==> config.mk <==
export PLATFORM = ihp-sg13g2
export DESIGN_NAME = guess_game_param
export DESIGN_NICKNAME = d
export VERILOG_FILES = /design/src/rtl/guess_game_param.sv
export SDC_FILE = /design/constraint.sdc
export NUM_CORES = 1
export LEC_CHECK = 0
export BUFFER_PORTS_ARGS = -buffer_cell sg13g2_buf_2
export CORE_ASPECT_RATIO = 1.25
export CORE_MARGIN = 25
export CORE_UTILIZATION = 45
export CTS_CLUSTER_DIAMETER = 150
export DETAILED_ROUTE_END_ITERATION = 8
export GPL_TIMING_DRIVEN = 0
export PLACE_DENSITY = 0.75
export SLEW_MARGIN = 10
export SYNTH_ARGS = -nofsm -noshare
export SYNTH_HDL_FRONTEND = slang
export SYNTH_SLANG_ARGS = --single-unit
export TNS_END_PERCENT = 100
==> constraint.sdc <==
create_clock -name clk -period 1.5 [get_ports clk]
set_input_delay 0.15 -clock clk [delete_from_list [all_inputs] [get_ports clk]]
set_output_delay 0.15 -clock clk [all_outputs]
set_load 0.02 [all_outputs]
==> src/rtl/guess_game_param.sv <==
// guess_game_param: LFSR-seeded number guessing game with bitwise or higher/lower hints
module guess_game_param #(
  parameter int          WIDTH       = 6,
  parameter int          MAX_GUESSES = 3,
  parameter logic [15:0] SEED        = 16'hACE1,
  parameter int          HOLD_CYCLES = 8,
  localparam int         TW          = $clog2(MAX_GUESSES + 1)
) (
  input  logic             clk,
  input  logic             rst,
  input  logic             guess_valid,
  input  logic [WIDTH-1:0] guess,
  input  logic             mode,
  output logic [WIDTH-1:0] result,
  output logic             win,
  output logic             lose,
  output logic [TW-1:0]    tries_left
);
  localparam int          HW        = HOLD_CYCLES > 1 ? $clog2(HOLD_CYCLES) : 1;
  localparam logic [15:0] SEED_EFF  = SEED == 16'h0 ? 16'h0001 : SEED;
  localparam logic [HW-1:0] HOLD_LOAD = HW'(HOLD_CYCLES - 1);
  localparam logic [TW-1:0] TRIES_MAX = TW'(MAX_GUESSES);

  typedef enum logic [1:0] {NEW, PLAY, WIN, LOSE} state_t;

  state_t           state, state_d;
  logic [15:0]      lfsr;
  logic             gv_q;
  logic [WIDTH-1:0] secret;
  logic [HW-1:0]    hold_cnt, hold_d;
  logic [WIDTH-1:0] result_d, hint, cmp;
  logic [TW-1:0]    tries_d;
  logic             win_d, lose_d;
  logic             accept, hit, last, hold_done, lo, hi;

  assign accept    = guess_valid & ~gv_q;
  assign hit       = guess == secret;
  assign last      = tries_left == TW'(1);
  assign hold_done = hold_cnt == '0;
  assign lo        = guess < secret;
  assign hi        = guess > secret;
  assign hint      = mode ? cmp : ~(guess ^ secret);

  if (WIDTH == 1) begin : g_cmp1
    assign cmp = lo;
  end else begin : g_cmpn
    assign cmp = WIDTH'({hi, lo});
  end

  // Free-running Galois LFSR and guess strobe history; reset blocks a held strobe
  always_ff @(posedge clk) begin
    if (rst) begin
      lfsr <= SEED_EFF;
      gv_q <= 1'b1;
    end else begin
      lfsr <= {1'b0, lfsr[15:1]} ^ (lfsr[0] ? 16'hB400 : 16'h0000);
      gv_q <= guess_valid;
    end
  end

  // State register
  always_ff @(posedge clk) begin
    if (rst) state <= NEW;
    else     state <= state_d;
  end

  // Next-state: NEW lasts one cycle, PLAY resolves on accepted guesses, WIN/LOSE time out
  always_comb begin
    state_d = state;
    unique case (state)
      NEW:     state_d = PLAY;
      PLAY:    state_d = accept ? (hit ? WIN : (last ? LOSE : PLAY)) : PLAY;
      default: state_d = hold_done ? NEW : state;
    endcase
  end

  // Next output values; leaving WIN/LOSE clears the outcome so win/lose track the state exactly
  always_comb begin
    result_d = result;
    win_d    = win;
    lose_d   = lose;
    tries_d  = tries_left;
    hold_d   = hold_cnt;
    unique case (state)
      NEW: begin
        result_d = '0;
        win_d    = 1'b0;
        lose_d   = 1'b0;
        tries_d  = TRIES_MAX;
      end
      PLAY: begin
        if (accept) begin
          hold_d   = HOLD_LOAD;
          result_d = hit ? '1 : (last ? secret : hint);
          win_d    = hit;
          lose_d   = ~hit & last;
          tries_d  = hit ? tries_left : tries_left - TW'(1);
        end
      end
      default: begin
        hold_d   = hold_done ? '0 : hold_cnt - HW'(1);
        result_d = hold_done ? '0 : result;
        win_d    = hold_done ? 1'b0 : win;
        lose_d   = hold_done ? 1'b0 : lose;
        tries_d  = hold_done ? TRIES_MAX : tries_left;
      end
    endcase
  end

  // Registered outputs, hold counter and the secret captured from the pre-advance LFSR in NEW
  always_ff @(posedge clk) begin
    if (rst) begin
      result     <= '0;
      win        <= 1'b0;
      lose       <= 1'b0;
      tries_left <= '0;
      hold_cnt   <= '0;
      secret     <= '0;
    end else begin
      result     <= result_d;
      win        <= win_d;
      lose       <= lose_d;
      tries_left <= tries_d;
      hold_cnt   <= hold_d;
      if (state == NEW) secret <= lfsr[WIDTH-1:0];
    end
  end
endmodule

Yosys cells after proc, flatten, opt, wreduce, memory -nomap -nowiden
Cells that the tools add are included.
{ "op_classes": {"add_sub_neg": 2, "order_cmp": 2, "n_eq_ne": 5, "n_mux": 24, "n_bitwise": 8, "reduce_logical": 6} }
{ "ops": {"columns": ["op", "n"], "rows": [
  ["two-way mux 6 bit", 5],
  ["two-way mux 16 bit", 1],
  ["XOR 15 x 16 -> 16 bit", 1],
  ["two-way mux 2 bit", 7],
  ["one-hot mux 6 bit (2 select lines)", 1],
  ["one-hot mux 2 bit (2 select lines)", 2],
  ["== test 6 bit", 1],
  ["greater-than comparator 6 bit", 1],
  ["less-than comparator 6 bit", 1],
  ["two-way mux 3 bit", 2],
  ["NOT 6 bit", 1],
  ["one-hot mux 3 bit (2 select lines)", 1],
  ["XOR 6 bit", 1],
  ["== test 2 x 1 -> 1 bit (second input constant)", 2],
  ["inequality test 2 bit (second input constant)", 2],
  ["one-hot mux 1 bit (2 select lines)", 2],
  ["AND reduction 2 bit", 2],
  ["zero test 3 bit", 1],
  ["two-way mux 1 bit", 3],
  ["NOT 1 bit", 3],
  ["AND reduction 3 bit", 1],
  ["nonzero test 3 bit", 1],
  ["subtractor 3 x 1 -> 3 bit (second input constant)", 1],
  ["AND 1 bit", 2],
  ["2 further kinds", 2]
]} }
{ "word_totals": {"reg_bits": 38, "input_bits": 10, "output_inout_bits": 10, "elab_cells": 56} }

Depth between registers and ports, before layout
{ "logic_depth": {"word_depth": 7, "mapped_depth": 6, "mapped_depth_nobuf": 5} }

Worst setup path after synthesis
No wires, ideal clock.
{ "synth_path": {"path_kind": "register -> register", "start": "reg secret[1]", "end": "reg result[0]", "setup_time_ns": 0.138, "arrival_time_ns": 0.885, "required_ns": 1.362, "setup_slack_ns": 0.477, "stages_incl_launch_ff": 6, "n_path_buf": 0, "synth_period_minus_slack_ns": 1.023, "cell_sequence": "dfrbpq_1 xor2_1 nor4_2 nand2_2 and3_1 a221oi_1"} }
{ "synth_between": {"elab_chain_cells": 6, "word_cells_on_any_way": 7, "classes_between": "order compare (1); eq/ne (1); mux (5)"} }
{ "synth_rtl": {"columns": ["element", "line", "source"], "rows": [
  ["from (decl)", "29", "logic [WIDTH-1:0] secret;"],
  ["from (signal assigned)", "125", "if (state == NEW) secret <= lfsr[WIDTH-1:0];"],
  ["less-than comparator 6 bit", "40", "assign lo = guess < secret;"],
  ["two-way mux 6 bit", "42", "assign hint = mode ? cmp : ~(guess ^ secret);"],
  ["two-way mux 6 bit", "94", "result_d = hit ? '1 : (last ? secret : hint);"],
  ["two-way mux 6 bit (*)", "94", null],
  ["two-way mux 6 bit (*)", "92", "if (accept) begin"],
  ["one-hot mux 6 bit (2 select lines) (*)", "84", "unique case (state)"],
  ["to (signal assigned)", "120", "result <= result_d;"],
  ["to (decl)", "14", "output logic [WIDTH-1:0] result,"]
]} }
Mark *: on every way between the ends. The rest lies on a longest branch, timed or not. The select of a mux whose other input is x is not followed.
A chain may end at the register's enable or synchronous reset.

Worst setup path in the final report
Ends and elaborated chain as after synthesis.

==> metrics.md <==
| Metric | Value |
|---|---|
| Layout-stage area growth over the synthesis result | `18.3%` |
| Total routing resource utilization after global routing | `4.49%` |
| Count of final max-slew check failures | `0` |
| Hold WC Path Type | `input port to flip-flop` |
| Setup violations, final | `0` |
| Count of antenna-violating nets left after detailed routing | `0` |
| Reg2Reg Depth | `5` |
| Xor/xnor cell area share of the yosys netlist | `3.87%` |
| Unrepaired setup endpoints after global routing | `false` |
| Final estimated routing congestion in global placement | `0.489` |
| Fmax | `0.818 GHz` |
| Worst Skew | `0.00592 ns` |
| Metal2 wire length | `3.23 mm` |
| Element type at the critical path start | `flip-flop` |
| Total power density per cell area | `512 nW/um2` |
| Netlist area before placement | `3380 um2` |
| Clock-pin slew on the worst setup and hold paths | `0.04 ns` |
| Largest vdd supply drop | `0.00670 V` |
| Area fraction in and, or, nand and nor cells after synthesis | `20.7%` |
| Number of gates resized after cts | `0` |
| Number of buffers inserted by port buffering | `18` |
| Worst slew margin | `88.9%` |
| Count of mapped cells out of synthesis | `197` |
| Number of tap instances | `0` |
| Tmin final | `1.22 ns` |
| Die H | `147 um` |
| Main combinational cell family by area after synthesis | `simple AND/OR/NAND/NOR gates` |
| Buffer cell driving the clock tree root | `buf_4` |
| Ratio of cells with drive above 1 in the final layout | `11.5%` |
| Fill cell total of the finished layout | `436` |
| Final worst path period share | `81.5%` |
| Initial cell density of the core | `46.6%` |
| Routed wire length | `5.73 mm` |
| Sequential fraction of the synthesis area | `55.1%` |
| Routed length on Metal3 | `2.33 mm` |
| Number of max-fanout violations in the final report | `0` |
| Post-synthesis cell type count | `28` |
| Maximum Capacitance Violations | `0` |
| Via count of the first global-routing pass | `1477` |
| Routed via count divided by cell count | `5.36` |
| Placed wire-length estimate | `4.57 mm` |
| Remaining global-route overflow | `0` |
| Number of nets in the layout | `279` |
| CP max FO | `7` |
| Cts-stage hold buffer count | `0` |
| Highest-count cells in the layout ignoring fill and taps | `dfrbpq_1 (38), tiehi (38), nand2_1 (22), a21oi_1 (20), buf_2 (19)` |
| Number of ports placed on the die boundary | `20` |
| Core Region | `7260 um2` |
| Pin count of the biggest net entering global routing | `9` |
| Level count of the clock H-tree | `3` |
| Yosys reg bits | `38` |
| Total length of routed Metal4 wires | `169 um` |
| Hold path cells | `2` |
| Outcome | `complete, no violations` |
| Share of the synthesized area in compound gates (AO/OA/AOI/OAI) | `16.3%` |
| Horizontal die dimension | `128 um` |
| Nature of the critical path endpoint | `flip-flop` |
| Inserted Diodes | `0` |
| Primary flip-flop cell chosen by synthesis mapping | `dfrbpq_1` |
| Data required, critical path | `1.59 ns` |
| TritonCTS sink count | `38` |
| Number of DRC violations after detailed routing | `0` |
| TritonCTS Buffers | `9` |
| Number of antenna violations at the first check in global routing | `0` |
| Crit Path Category | `flip-flop to flip-flop` |
| Floorplan die area | `18700 um2` |
| Critical path data arrival time | `1.31 ns` |
| Count of synthesis-stage warnings from yosys | `1` |
| Sum of negative setup slack | `0 ns` |
| Clock insertion delay at the later pin of the skew report | `0.23 ns` |
| Multiplexer share of the synthesized area | `1.07%` |
| Number of hold violations in the final report | `0` |
| Routed wire per std cell | `21.3 um` |
| Worst Max-Slew Pin Slew | `0.278 ns` |
| Leakage power summed over all cells | `216 nW` |
| Violation count after the first detailed-routing iteration | `56` |
| Vias | `1441` |
| Number of buffers inserted by post-CTS setup repair | `0` |
| Mean instance size in the synthesized netlist | `17.1 um2` |
| TritonCTS clock tree | `done` |
| Global-route wire length before repair | `8.99 mm` |
| Pre-antenna DRT Iters | `4` |
| Placement Rows | `25` |
| Hold WS | `0.117 ns` |
| Number of buffers on the longest clock path | `2` |
## path summary, 6_finish.rpt
| path | start | endpoint | slack [ns] |
|---|---|---|---|
| min | guess_valid | gv_q | 0.12 |
| min reg2reg | lfsr[9] | lfsr[8] | 0.26 |
| max | secret[1] | result[0] | 0.28 |
| max reg2reg | secret[1] | result[0] | 0.28 |
## worst max-delay path: stages, from the launching register on
cell and delay [ns]:
dfrbpq_1 0.27, xor2_1 0.12, nor4_2 0.28, nand2_2 0.18, and3_1 0.12, a221oi_1 0.12
## cell usage after synthesis, types with 2 or more instances
master	count	share of area, %
nand2_1	22	4.7
a21oi_1	20	5.4
mux2_1	2	1.1
a21o_1	10	3.8
nor2b_1	11	3.0
a22oi_1	6	1.9
inv_1	7	1.1
dfrbpq_1	38	55
or2_1	8	2.1
a221oi_1	6	2.6
nor3_1	3	0.81
o21ai_1	10	2.7
xor2_1	6	2.6
nand3_1	2	0.54
nand2b_1	12	3.2
buf_1	6	1.3
nor2_1	14	3.0
nand4_1	2	0.64
xnor2_1	3	1.3
## power by group
group	switching (mW)	total, mW	internal [mW]
clock	0.218	0.442	0.223
combinational	0.101	0.172	0.0716
sequential	0.0225	1.43	1.41
total	0.342	2.05	1.70
## cells by family (layout without fill, tap and decap cells)
| group | count (synthesis) | in the layout |
|---|---|---|
| AND/OR/NAND/NOR | 81 | 81 |
| AO/OA/AOI/OAI | 52 | 52 |
| flip-flops | 38 | 38 |
| buffers and inverters | 14 | 49 |
| XOR/XNOR | 9 | 9 |
| multiplexers | 2 | 2 |
| other | 1 | 38 |
## registers in the layout, summed over array words and instances, names as in the netlist
| register | cells |
|---|---|
| gv_q | 1 |
| hold_cnt | 3 |
| lfsr | 16 |
| lose | 1 |
| result | 6 |
| secret | 6 |
| state | 2 |
| tries_left | 2 |
| win | 1 |
## area by class of cell
class                      instances  area [um2]  area share [%]
sequential                        38        1860            46.6
multi-input combinational        144        1420            35.5
tie                               38         276            6.90
timing repair buffer              24         207            5.18
clock buffer                       9         131            3.27
buffer                             7        52.6            1.32
inverter                           7        38.1           0.954
clock inverter                     2        10.9           0.272
## through the flow
step,setup WS [ns],instance area (um2),utilization (%),instances,power (mW)
6_report,0.277,4000,55.1,269,2.05
5_1_grt,0.183,4000,55.1,269,2.13
4_1_cts,0.287,4000,55.1,269,2.07
3_5_place_dp,0.302,3850,53.1,258,1.62
3_3_place_gp,0.321,3810,52.5,252,1.61
2_1_floorplan,0.477,3650,-,234,1.56
## per-layer routing
layer	global-route usage (%)	part of all wire, %
Metal5	0	0
Metal4	0	2.9
Metal3	6.60	41
Metal2	11.9	56
Power figures use the tool's default switching activity.
